[src/rtl/riscv_ctrl_pkg.sv]
// rtl/riscv_ctrl_pkg.sv - shared encodings for the multi-cycle RV32I control FSM
// Purpose: state encoding, supported opcodes and datapath select encodings used
//          by multicycle_ctrl and anything that decodes its select outputs.
// Ports:   none (package).
package riscv_ctrl_pkg;

  typedef enum logic [3:0] {
    S_FETCH   = 4'd0,
    S_DECODE  = 4'd1,
    S_MEMADR  = 4'd2,
    S_MEMRD   = 4'd3,
    S_MEMWB   = 4'd4,
    S_MEMWR   = 4'd5,
    S_EXECR   = 4'd6,
    S_EXECI   = 4'd7,
    S_ALUWB   = 4'd8,
    S_ILLEGAL = 4'd9
  } state_t;

  localparam logic [6:0] OP_R  = 7'b0110011;
  localparam logic [6:0] OP_I  = 7'b0010011;
  localparam logic [6:0] OP_LW = 7'b0000011;
  localparam logic [6:0] OP_SW = 7'b0100011;

  localparam logic [1:0] SRCA_PC    = 2'b00;
  localparam logic [1:0] SRCA_OLDPC = 2'b01;
  localparam logic [1:0] SRCA_RS1   = 2'b10;

  localparam logic [1:0] SRCB_RS2   = 2'b00;
  localparam logic [1:0] SRCB_IMM   = 2'b01;
  localparam logic [1:0] SRCB_FOUR  = 2'b10;

  localparam logic [1:0] ALUOP_ADD   = 2'b00;
  localparam logic [1:0] ALUOP_SUB   = 2'b01;
  localparam logic [1:0] ALUOP_FUNCT = 2'b10;

  localparam logic [1:0] RES_ALUOUT  = 2'b00;
  localparam logic [1:0] RES_MEMDATA = 2'b01;
  localparam logic [1:0] RES_ALU     = 2'b10;

endpackage

[src/rtl/multicycle_ctrl.sv]
// rtl/multicycle_ctrl.sv - main control FSM of the multi-cycle RV32I core
// Purpose: sequences the shared memory port, ALU and register file through
//          FETCH..WRITEBACK for R-type, I-type ALU, lw and sw; stalls on
//          mem_ready, counts retired instructions, halts on unsupported opcodes.
// Ports:
//   clk, reset          clock (rising edge), asynchronous active-high reset
//   opcode[6:0]         IR[6:0], looked at only in DECODE and MEMADR
//   mem_ready           memory access completes on a cycle with it high
//   pc_write, ir_write  PC / IR+oldPC write enables
//   adr_src             memory address select (0 PC, 1 ALUOut)
//   mem_read, mem_write memory requests
//   reg_write           register file write enable
//   alu_src_a/b, alu_op, result_src  datapath selects (see riscv_ctrl_pkg)
//   halted              high while stopped on an illegal opcode
//   instr_retired       retired-instruction count, wraps modulo 2^CNT_W
module multicycle_ctrl
  import riscv_ctrl_pkg::*;
#(
  parameter int CNT_W           = 32,
  parameter bit HALT_ON_ILLEGAL = 1'b1
) (
  input  logic             clk,
  input  logic             reset,
  input  logic [6:0]       opcode,
  input  logic             mem_ready,
  output logic             pc_write,
  output logic             ir_write,
  output logic             adr_src,
  output logic             mem_read,
  output logic             mem_write,
  output logic             reg_write,
  output logic [1:0]       alu_src_a,
  output logic [1:0]       alu_src_b,
  output logic [1:0]       alu_op,
  output logic [1:0]       result_src,
  output logic             halted,
  output logic [CNT_W-1:0] instr_retired
);

  state_t             state_q, state_d;
  logic [CNT_W-1:0]   instr_retired_q, instr_retired_d;
  logic               retire;

  always_ff @(posedge clk or posedge reset) begin
    if (reset) begin
      state_q         <= S_FETCH;
      instr_retired_q <= '0;
    end else begin
      state_q         <= state_d;
      instr_retired_q <= instr_retired_d;
    end
  end

  always_comb begin
    state_d = state_q;
    case (state_q)
      S_FETCH:  if (mem_ready) state_d = S_DECODE;
      S_DECODE: begin
        case (opcode)
          OP_R:         state_d = S_EXECR;
          OP_I:         state_d = S_EXECI;
          OP_LW, OP_SW: state_d = S_MEMADR;
          // Unsupported opcodes either stop the core or are dropped unretired.
          default:      state_d = HALT_ON_ILLEGAL ? S_ILLEGAL : S_FETCH;
        endcase
      end
      S_MEMADR: state_d = (opcode == OP_LW) ? S_MEMRD : S_MEMWR;
      S_MEMRD:  if (mem_ready) state_d = S_MEMWB;
      S_MEMWB:  state_d = S_FETCH;
      S_MEMWR:  if (mem_ready) state_d = S_FETCH;
      S_EXECR:  state_d = S_ALUWB;
      S_EXECI:  state_d = S_ALUWB;
      S_ALUWB:  state_d = S_FETCH;
      S_ILLEGAL: state_d = S_ILLEGAL;
      default:  state_d = S_FETCH;
    endcase
  end

  // An instruction retires on the edge that leaves its last state; a store's
  // last state is MEMWR, which it leaves only once the write is accepted.
  always_comb begin
    retire = (state_q == S_MEMWB) || (state_q == S_ALUWB) ||
             ((state_q == S_MEMWR) && mem_ready);
    instr_retired_d = instr_retired_q + {{(CNT_W-1){1'b0}}, retire};
  end

  assign instr_retired = instr_retired_q;

  // Moore decode from the state register only (FETCH's write enables follow
  // mem_ready so PC/IR update on the cycle the fetch completes).
  always_comb begin
    pc_write   = 1'b0;
    ir_write   = 1'b0;
    adr_src    = 1'b0;
    mem_read   = 1'b0;
    mem_write  = 1'b0;
    reg_write  = 1'b0;
    alu_src_a  = SRCA_PC;
    alu_src_b  = SRCB_RS2;
    alu_op     = ALUOP_ADD;
    result_src = RES_ALUOUT;
    halted     = 1'b0;
    case (state_q)
      S_FETCH: begin
        mem_read   = 1'b1;
        pc_write   = mem_ready;
        ir_write   = mem_ready;
        alu_src_a  = SRCA_PC;
        alu_src_b  = SRCB_FOUR;
        alu_op     = ALUOP_ADD;
        result_src = RES_ALU;
      end
      S_MEMADR: begin
        alu_src_a = SRCA_RS1;
        alu_src_b = SRCB_IMM;
        alu_op    = ALUOP_ADD;
      end
      S_MEMRD: begin
        adr_src  = 1'b1;
        mem_read = 1'b1;
      end
      S_MEMWB: begin
        result_src = RES_MEMDATA;
        reg_write  = 1'b1;
      end
      S_MEMWR: begin
        adr_src   = 1'b1;
        mem_write = 1'b1;
      end
      S_EXECR: begin
        alu_src_a = SRCA_RS1;
        alu_src_b = SRCB_RS2;
        alu_op    = ALUOP_FUNCT;
      end
      S_EXECI: begin
        alu_src_a = SRCA_RS1;
        alu_src_b = SRCB_IMM;
        alu_op    = ALUOP_FUNCT;
      end
      S_ALUWB: begin
        result_src = RES_ALUOUT;
        reg_write  = 1'b1;
      end
      S_ILLEGAL: halted = 1'b1;
      default: ;
    endcase
  end

endmodule

[config.mk]
export PLATFORM = asap7
export DESIGN_NAME = multicycle_ctrl
export DESIGN_NICKNAME = d
export VERILOG_FILES = /design/src/rtl/riscv_ctrl_pkg.sv /design/src/rtl/multicycle_ctrl.sv
export SDC_FILE = /design/constraint.sdc
export NUM_CORES = 1
export LEC_CHECK = 0
export ABC_AREA = 1
export BUFFER_PORTS_ARGS = -buffer_cell BUFx2_ASAP7_75t_R
export CAP_MARGIN = 20
export CORE_MARGIN = 0.5
export CORE_UTILIZATION = 60
export CORNER = WC
export CTS_CLUSTER_DIAMETER = 15
export CTS_CLUSTER_SIZE = 16
export DETAILED_ROUTE_END_ITERATION = 16
export GPL_TIMING_DRIVEN = 0
export PLACE_DENSITY_LB_ADDON = 0.3
export SYNTH_ARGS = -nofsm -noshare
export SYNTH_HDL_FRONTEND = slang
export SYNTH_SLANG_ARGS = --single-unit
[constraint.sdc]
# times in ps, capacitances in fF
create_clock -name clk -period 972 [get_ports clk]
set_input_delay 97.2 -clock clk [delete_from_list [all_inputs] [get_ports clk]]
set_output_delay 97.2 -clock clk [all_outputs]
set_load 3 [all_outputs]
# Yosys cells after proc, flatten, opt, wreduce, memory -nomap -nowiden
# Cells that the tools add are included.
# totals
register_bits,36
in_bits,10
word_cells,47
# op_classes
n_addsub,1
n_eq_ne,16
n_reduce_logical,12
muxes,16
# op_table
operator,n
$add A32 B1 Y32,1
$pmux W4 S7,1
$eq A4 B3 Y1 const B,4
$eq A7 B6 Y1 const B,2
$mux W4,3
$pmux W4 S3,1
$reduce_or A2 Y1,6
$eq A4 B2 Y1 const B,2
$eq A4 B4 Y1 const B,2
$pmux W2 S2,2
$eq A7 B2 Y1 const B,1
$eq A7 B5 Y1 const B,1
$mux W1,6
$ne A2 B2 Y1 const B,3
$eq A4 B1 Y1 const B,1
$logic_not A4 Y1,1
$mux W2,2
$mux W3,1
$reduce_and A3 Y1,1
$reduce_or A3 Y1,1
$logic_or A1 B1 Y1,2
$logic_and A1 B1 Y1,1

# Logic depth before layout (Yosys ltp)
# Gate-level depths: netlist (run 1).
# logic_depth
ltp_word,4
ltp_mapped,10
mapped_depth_nobuf,8

# Worst setup path before layout (run 1)
# Ideal clock, no wire load.
# synth_timing
path_type,register to register
start,register state_q[3]
end,register instr_retired_q[7] (netlist: instr_retired[7])
arrival_time_ps,421.4
setup_ps,34.5
stages_incl_launch_ff,8
slack_ps,516.1
cell_sequence,DFFASRHQNx1 > NAND2x2 > AOI21x1 > OAI21x1 > NOR2x2 > NAND2x1 > NOR2x1 > XOR2x2
# synth_between
elab_chain_len,4
word_cells_on_any_way,7
# synth_lines
element,line_no,text
start: declaration,multicycle_ctrl.sv:40,"state_t state_q, state_d;"
start signal: assignment,multicycle_ctrl.sv:49,state_q <= state_d;
"$eq A4 B3 Y1, or another cell as far along",multicycle_ctrl.sv:82,retire = (state_q == S_MEMWB) || (state_q == S_ALUWB) ||
$logic_or A1 B1 Y1 / $logic_and A1 B1 Y1 (equally long branches),"multicycle_ctrl.sv:82, multicycle_ctrl.sv:83",
$logic_or A1 B1 Y1 (*),multicycle_ctrl.sv:82,
$add A32 B1 Y32 (*),multicycle_ctrl.sv:84,"instr_retired_d = instr_retired_q + {{(CNT_W-1){1'b0}}, retire};"
via instr_retired_d[7],multicycle_ctrl.sv:41,"logic [CNT_W-1:0] instr_retired_q, instr_retired_d;"
end signal: assignment,multicycle_ctrl.sv:50,instr_retired_q <= instr_retired_d;
end: declaration,multicycle_ctrl.sv:41,
# Mark *: on every way through the listed nets, which the timed path passes. The rest lies on a longest branch.
# A chain may end at the register's enable or synchronous reset.

# Worst setup path after layout (run 1)
# layout_timing
start,register state_q[0]
end,output adr_src
# layout_between
elab_chain_len,3
word_cells_on_any_way,4
# layout_lines
element,line_no,text
$eq A4 B3 Y1 / $eq A4 B2 Y1 (equally long branches),multicycle_ctrl.sv:103,case (state_q)
$reduce_or A2 Y1 (no source line) (*),n/a,
$mux W1 (*),multicycle_ctrl.sv:103,
end: declaration,multicycle_ctrl.sv:28,"output logic adr_src,"
# Mark *: on every way between the ends. The rest lies on a longest branch, timed or not.

==> results of run 1 <==
[logic make-up (layout without fill, tap and decap cells)]
group	count (synthesis)	count (layout)	synth area share
flip-flops	36	36	0.353
AND/OR/NAND/NOR	143	143	0.391
buffers and inverters	67	130	0.0875
XOR/XNOR	21	21	0.0887
other	2	38	0.00226
AO/OA/AOI/OAI	26	26	0.0777
[cells in the final DEF (no fill, tap or decap), drive strengths merged, types with 3 or more instances in the layout]
| cell | netlist | final |
|---|---|---|
| INV | 61 | 62 |
| XOR2 | 21 | 21 |
| BUF | 6 | 68 |
| AND3 | 23 | 23 |
| DFFASRHQN | 36 | 36 |
| NAND3 | 20 | 20 |
| AO21 | 6 | 6 |
| OAI21 | 12 | 12 |
| AOI21 | 4 | 4 |
| OR3 | 3 | 3 |
| TIEHI | 1 | 36 |
| AND2 | 19 | 19 |
| NAND2 | 28 | 28 |
| NOR2 | 47 | 47 |
[routing by layer]
layer	GRT usage	up-vias	share of wire
M6	0	0	0
M1	-	1043	-
M4	0.0251	33	0.094
M5	0.0321	0	0.033
M3	0.215	162	0.49
M7	0	-	0
M2	0.266	1389	0.38
[critical path, stage by stage, from the launching register on]
cell and delay, ps:
DFFASRHQNx1 126, INVx1 52, NAND2x1 51, NOR2x1 31, AO21x1 41, BUFx6f 27, BUFx2 34
[synth_stat cells]
cell,n
OAI21x1,12
AO21x1,6
INVx3,2
TIEHIx1,1
NAND2x1,26
AO221x1,1
NAND3x1,16
INVx4,1
AOI21x1,4
NOR3x1,1
AOI22x1,2
AND2x2,18
NOR2x2,5
NAND2x2,2
BUFx6f,2
INVx1,56
INVx2,2
BUFx2,4
XOR2x2,17
OR3x1,3
AOI211x1,1
AND2x6,1
AND3x1,23
NOR2x1,42
XOR2x1,4
DFFASRHQNx1,36
TIELOx1,1
AND4x1,2
NAND3x2,4
[final cells by class]
type | instances | area [sq um]
clock buffer | 7 | 0.714
inverter | 61 | 2.81
clock inverter | 1 | 0.0729
buffer | 6 | 0.583
multi-input combinational | 190 | 21.5
tie | 38 | 1.66
timing repair buffer | 55 | 4.20
sequential | 36 | 13.6
fill | 344 | 15.3
tap | 58 | 1.69
[worst paths after layout]
check / endpoint
worst min-delay path: instr_retired[12]
max in group asynchronous: instr_retired[9]
worst min register to register: state_q[2]
worst max register to register: instr_retired[26]
min in group clk: state_q[0]
worst max-delay path: adr_src
[flip-flops by register name, summed over array words and instances (netlist names)]
| register | flops |
|---|---|
| instr_retired | 32 |
| state_q | 4 |
[per-stage QoR]
step	hold WS [ps]	cells	area [sq um]	utilization
global route	34.4	452	46.9	0.755
floorplan	104	331	40.2	-
detailed placement	107	444	46.1	0.742
finish	36.5	452	46.9	0.755
global placement	107	443	45.8	0.738
CTS	37.3	452	46.9	0.755
[power breakdown]
part,internal (mW),leakage [nW],switching [mW]
Sequential,0.0329,78.3,0.00673
Clock,0.00987,12.4,0.0115
Combinational,0.0252,412,0.0395
==> results_dict.tcl, run 1 <==
set metrics [dict create \
    relSlewSlack 0.373 \
    synth_area_sq_um 38.6 \
    post_drt_wl_per_cell_um 1.46 \
    placementRows 29 \
    drt_pre_antenna_iters 4 \
    tns_ps 0 \
    fin_skew_ps 7.43 \
    worstMarginPinSlew_ps 201 \
    avgSynthCellArea_sq_um 0.131 \
    critPathLaunchType "flip-flop" \
    fp.coreArea_sq_um 62.2 \
    gr-usage-all-layers 0.110 \
    drc 0 \
    startpoint "state_q[0]" \
    area_delta_synth_final_pct 21.4 \
    hold_path.class "in2async" \
    yosys_warnings 1 \
    synthDistinctLibCells 29 \
    rsz0062_at_grt "no" \
    grt_max_degree 21 \
    cts_sinks 36 \
    yosys-top-cells-area "DFFASRHQNx1 35%, NOR2x1 9.5%, XOR2x2 7.1%" \
    die_w_um 9.02 \
    n_antenna_cell 0 \
    synth.yosys.seq_area_share 0.353 \
    clockBufferDepth 2 \
    die_y_um 9.02 \
    postCtsHoldBufs 0 \
    synth_largest_area_cell "DFFASRHQNx1" \
    dp_hpwl_um 544 \
    dr_wl_m4_um 62 \
    period_minus_slack_ps 538 \
    end_kind "primary output" \
    htreeDepth 2 \
    status "complete, no violations" \
    wl_m2_um 250 \
    fin_crit_sh 0.553 \
    root_buffer "BUFx2" \
    routed_via_density 5.81 \
    critPathMaxFanout 6 \
    max_freq_mhz 1860 \
    setup_slack_ps 434 \
    worstPathArrival_ps 440 \
    cts_tree "built" \
    drive_above_1_share 0.310 \
    portBuffers 54 \
    required_ps 875 \
    vdd_drop_max_mv 0.958 \
    nets 403 \
    m3RoutedLength_um 326 \
    rrSetupSlack_ps 475 \
    rr_startpoint "state_q[1]" \
    grt_pass1_vias 2576 \
    gp_congestion 0.553 \
    wl_um 662 \
    power.density_nw_per_um2 2690 \
    ios 57 \
    cts_buffers 5 \
    grt_pass1_wl_mm 1.11 \
    setup_viol_count_final 0 \
    via_count 2627 \
    hold_viol_final 0 \
    dp_slack_ps 483 \
    cts.repair.resized 0 \
    clk_pin_slew_ps 54 \
    start_util 0.622 \
    clk_latency_ps 78 \
    leakagePower_nw 502 \
    maxCapViolations 0 \
    synthCells 295 \
    drv_slew 0 \
    synth_top_cell_area_share 0.353 \
    ys_ff_latch 36 \
    cts_setup_buffers 0 \
    critPathKind "reg2out" \
    grt_remaining_overflow 0 \
    power_mw 0.126 \
    ant_nets 0 \
    worstRegToRegCells 7 \
    dieArea_sq_um 81.4 \
    first_iter_violations 47 \
]
Power figures use the tool's default switching activity.
==> run 2, diff against run 1 <==
- CORE_UTILIZATION: 60 -> 51
- clock period: 972 -> 439 ps (I/O delays scaled with it)
==> run 2 against run 1 <==
Wire length grew 6.0%. Flip-flop and latch count is the same. Global-route usage shrank 1.7 points. Die area grew 16%. Cell area grew 4.8%. Critical path type unchanged. Largest power group unchanged. Critical endpoint is now mem_read. Sequential power grew 110%.
==> results_dict.tcl, run 2 (synthesis results as in run 1) <==
set metrics [dict create \
    drive_above_1_share 0.354 \
    final_cell_mix "73 x BUFx2, 54 x INVx1, 41 x NOR2x1, 36 x DFFASRHQNx1, 36 x TIEHIx1" \
    crit_family "flip-flops" \
    ios 57 \
    gp_congestion 0.524 \
    dp_hpwl_um 556 \
    portBuffers 54 \
    leakagePower_nw 550 \
    clk_pin_slew_ps 50 \
    cp_slowest_stage_delay_ps 123 \
    hold-worst-slack_ps 9.89 \
    final_common_cell "BUFx2" \
    rrSetupSlack_ps 6 \
    critPathKind "reg2out" \
    nets 422 \
    critPathMaxFanout 4 \
    drv_slew 0 \
    max_freq_mhz 2300 \
    clk_latency_ps 79 \
    required_ps 395 \
    power.density_nw_per_um2 6070 \
    vdd_drop_max_mv 2.29 \
    gr-usage-all-layers 0.0925 \
    area_delta_synth_final_pct 27.2 \
    grt_pass1_vias 2571 \
    hold_viol_final 0 \
    status "complete, no violations" \
    cp.depth 6 \
    grt_remaining_overflow 0 \
    fin_skew_ps 9.28 \
    layout.cells.non_filler 476 \
    n_antenna_cell 0 \
    hold_path.class "in2async" \
    largest_reg_flops 32 \
    cp_num_buf_inv 3 \
    end_kind "primary output" \
    die_y_um 9.70 \
    worstMarginPinSlew_ps 130 \
    maxCapViolations 0 \
    wl_m2_um 266 \
    htreeDepth 2 \
    cts_buffers 5 \
    ant_nets 0 \
    routed_via_density 5.84 \
    die_w_um 9.70 \
    fin_crit_sh 0.990 \
    cts_sinks 36 \
    clockBufferDepth 2 \
    critPathLaunchType "flip-flop" \
    worstPathArrival_ps 391 \
    crit_chain "BUFx6f > NAND2x2 > INVx2 > AND2x6 > AO21x1 > BUFx3" \
    setup_viol_count_final 0 \
    placementRows 32 \
    fp.coreArea_sq_um 74.6 \
    via_count 2781 \
    worstRegToRegCells 8 \
    grt_max_degree 20 \
    period_minus_slack_ps 434 \
    first_iter_violations 23 \
    cts_tree "built" \
    critPathSlowestCell "DFFASRHQNx1" \
    wl_um 702 \
    m3RoutedLength_um 355 \
    start_util 0.518 \
    drc 0 \
    root_buffer "BUFx2" \
    grt_pass1_wl_mm 1.15 \
    post_drt_wl_per_cell_um 1.47 \
    place_inst 450 \
    rsz0062_at_grt "yes" \
    dr_wl_m4_um 54 \
    relSlewSlack 0.594 \
    dieArea_sq_um 94.1 \
    drt_pre_antenna_iters 4 \
]
-- run 2: cell types whose count changed in the layout (fill, tap and decap cells not counted), sizes merged --
cell	previous run	this run
BUF	68	87
INV	62	61
-- run 2: where the power goes --
| group | switching, mW | leakage (nW) | internal [mW] |
|---|---|---|---|
| registers | 0.0112 | 78.3 | 0.0728 |
| clock network | 0.0240 | 9.90 | 0.0183 |
| logic | 0.0984 | 462 | 0.0731 |
| total | 0.134 | 550 | 0.164 |
-- run 2: per-stage QoR --
stage | TNS [ps] | setup WS, ps | utilization | area [sq um] | total power [mW]
after floorplan | -49.4 | -13.5 | - | 40.3 | 0.204
after global placement | -717 | -46.9 | 0.617 | 46.1 | 0.232
final | 0 | 4.54 | 0.659 | 49.2 | 0.298
after detailed placement | -804 | -50.9 | 0.621 | 46.3 | 0.234
after CTS | -3.48 | -3.48 | 0.642 | 47.9 | 0.287
after global routing | -12.4 | -6.90 | 0.659 | 49.2 | 0.310
-- run 2: metal layers --
metal / global-route usage / vias to the layer above / share of wire
M1: - / 1081 / -
M2: 0.214 / 1500 / 0.38
M3: 0.182 / 160 / 0.51
M4: 0.0262 / 40 / 0.077
M5: 0.0308 / 0 / 0.034
M6: 0 / 0 / 0
M7: 0 / - / 0
-- run 2: path summary, 6_finish.rpt --
check	to	startpoint
max	mem_read	state_q[1]
min	instr_retired[8]	reset
max reg2reg	instr_retired[7]	state_q[1]
min reg2reg	instr_retired[30]	instr_retired[30]
max in group asynchronous	instr_retired[12]	reset
min in group clk	state_q[0]	mem_ready
-- run 2: cell type report --
class / instances / area (sq um)
fill: 415 / 25.5
tap: 64 / 1.87
inverter: 61 / 2.83
tie: 38 / 1.66
clock buffer: 7 / 0.642
sequential: 36 / 13.6
buffer: 6 / 0.583
multi-input combinational: 190 / 21.9
timing repair buffer: 74 / 6.05
-- run 2: tightest hold or removal path: cells and delay by family --
kind	cells	cell delay (ps)
buffers and inverters	3	101
-- run 2: what timing repair did --
item                                   in CTS  in global routing
hold buffers                                1                  0
endpoints found under the hold margin      17                  0
gates resized for setup                     2                  8
setup buffers                               8                 10
setup endpoints to repair                  31                 15
pin swaps                                   4                  7
==> run 3, diff against run 2 <==
- CORE_UTILIZATION: 51 -> 30
==> run 3 against run 2 <==
The flow now finishes with violations (setup timing). Sequential share of layout area shrank 0.56 points. Cell count increased by 4.6%. Core utilization is 26 points lower. Cell area is 2.0% higher. Clock-buffer cell count unchanged. Wire length increased by 9.0%. Setup slack got worse by 5.6 ps. Sequential power barely moved. Clock skew down 3.6 ps. Largest power group unchanged. Highest routed layer unchanged.
==> results_dict.tcl, run 3 (synthesis results as in run 1) <==
set metrics [dict create \
    grt_pass1_wl_mm 1.22 \
    drt_pre_antenna_iters 3 \
    worstPathArrival_ps 396 \
    pwr-share-comb 0.558 \
    setup_viol_count_final 2 \
    grt_pass1_vias 2566 \
    gp_congestion 0.523 \
    leakagePower_nw 562 \
    critPathKind "reg2out" \
    power_mw 0.310 \
    period_minus_slack_ps 440 \
    hold_path.class "in2reg" \
    ios 57 \
    rsz0062_at_grt "yes" \
    drv_slew 0 \
    area_delta_synth_final_pct 29.8 \
    htreeDepth 2 \
    vdd_drop_max_mv 2.20 \
    clk_latency_ps 80 \
    cts_sinks 36 \
    drc 0 \
    start_util 0.309 \
    via_count 2774 \
    largest_reg_flops 32 \
    final_cell_mix "70 x BUFx2, 54 x INVx1, 40 x NOR2x1, 36 x DFFASRHQNx1, 36 x TIEHIx1" \
    dieArea_sq_um 152 \
    required_ps 395 \
    clk_pin_slew_ps 33 \
    relSlewSlack 0.622 \
    routed_via_density 5.57 \
    p_int_mw 0.176 \
    root_buffer "BUFx4" \
    violations "setup timing" \
    die_y_um 12.3 \
    clockBufferDepth 2 \
    setup_slack_ps -1.06 \
    power_switching_share 0.432 \
    critPathMaxFanout 4 \
    final_common_cell "BUFx2" \
    post_drt_wl_per_cell_um 1.54 \
    wl_um 765 \
    fp.coreArea_sq_um 125 \
    n_antenna_cell 0 \
    power.density_nw_per_um2 6180 \
    status "complete, but fails checks" \
    seqPwrFrac 0.271 \
    maxCapViolations 0 \
    netSwitchingPower_mw 0.134 \
    critPathLaunchType "flip-flop" \
    worstMarginPinSlew_ps 121 \
    drive_above_1_share 0.358 \
    dp_hpwl_um 622 \
    cts_tree "built" \
    first_iter_violations 31 \
    fin_skew_ps 5.70 \
    hold_viol_final 0 \
    utilization 0.402 \
    max_freq_mhz 2270 \
    die_w_um 12.3 \
    pwr-share-clk 0.171 \
    grt_remaining_overflow 0 \
    grt_max_degree 20 \
    nets 426 \
    end_kind "primary output" \
    cts_buffers 5 \
    placementRows 41 \
    portBuffers 54 \
    gr-usage-all-layers 0.0630 \
    ant_nets 0 \
    fin_crit_sh 1.00 \
]
run 3: cell types whose count changed in the layout (fill, tap and decap cells not counted), sizes merged:
cell  previous run  this run
BUF             87        91
run 3: area by class of cell:
| type | instances | area, sq um |
|---|---|---|
| Timing Repair Buffer | 78 | 6.37 |
| Buffer | 6 | 0.598 |
| Multi-Input combinational cell | 190 | 21.8 |
| Sequential cell | 36 | 13.6 |
| Inverter | 61 | 2.83 |
| Fill cell | 657 | 74.8 |
| Clock buffer | 7 | 0.860 |
| Tap cell | 82 | 2.39 |
| Tie cell | 38 | 1.66 |
run 3: what timing repair did:
| item | CTS | global route |
|---|---|---|
| setup endpoints to repair | 32 | 20 |
| hold endpoints to repair | 3 | 0 |
| setup buffers | 8 | 12 |
| hold buffers | 2 | 0 |
| pin swaps | 3 | 14 |
| gates resized for setup | 1 | 14 |
run 3: worst max-delay path, cell delays in order, from the launching register on:
cell and delay [ps]:
DFFASRHQNx1 118, BUFx3 45, NAND2x2 26, INVx2 22, AND2x6 38, AO21x1 33, BUFx3 32
run 3: worst paths after layout:
path | startpoint | to | slack (ps) | depth (start not counted)
setup / recovery | state_q[1] | mem_read | -1 | 6
hold / removal | mem_ready | state_q[0] | 20 | 4
setup reg to reg | state_q[1] | instr_retired[7] | -0.6 | 8
hold reg to reg | instr_retired[31] | instr_retired[31] | 115 | 2
max in group asynchronous | reset | instr_retired[31] | 343 | 5
min in group asynchronous | reset | state_q[1] | 21 | 4
run 3: layer usage:
| layer | wire (um) | global-route usage | part of all wire | vias to the layer above |
|---|---|---|---|---|
| M1 | - | - | - | 1089 |
| M2 | 331 | 0.157 | 0.43 | 1531 |
| M3 | 369 | 0.123 | 0.48 | 120 |
| M4 | 46 | 0.0159 | 0.060 | 34 |
| M5 | 18 | 0.0124 | 0.024 | 0 |
| M6 | 0 | 0 | 0 | 0 |
| M7 | 0 | 0 | 0 | - |
run 3: through the flow:
step           TNS (ps)  hold WS (ps)  worst slack [ps]  std cells  area [sq um]
6_report          -1.63          20.1             -1.06        498          50.2
2_1_floorplan     -49.4          72.4             -13.5        331          40.3
5_1_grt           -72.6          19.7             -13.3        498          50.2
3_3_place_gp       -959           108             -55.5        467          46.6
3_5_place_dp       -862          58.4             -54.1        469          47.1
4_1_cts           -21.7          20.1             -8.39        486          48.9
run 3: power by group through the flow:
stage / combinational, mW / clock (mW) / sequential (mW)
global placement: 0.144 / 0 / 0.0894
CTS: 0.162 / 0.0545 / 0.0839
detailed placement: 0.146 / 0 / 0.0894
global route: 0.181 / 0.0567 / 0.0849
floorplan: 0.117 / 0 / 0.0878
finish: 0.173 / 0.0530 / 0.0840
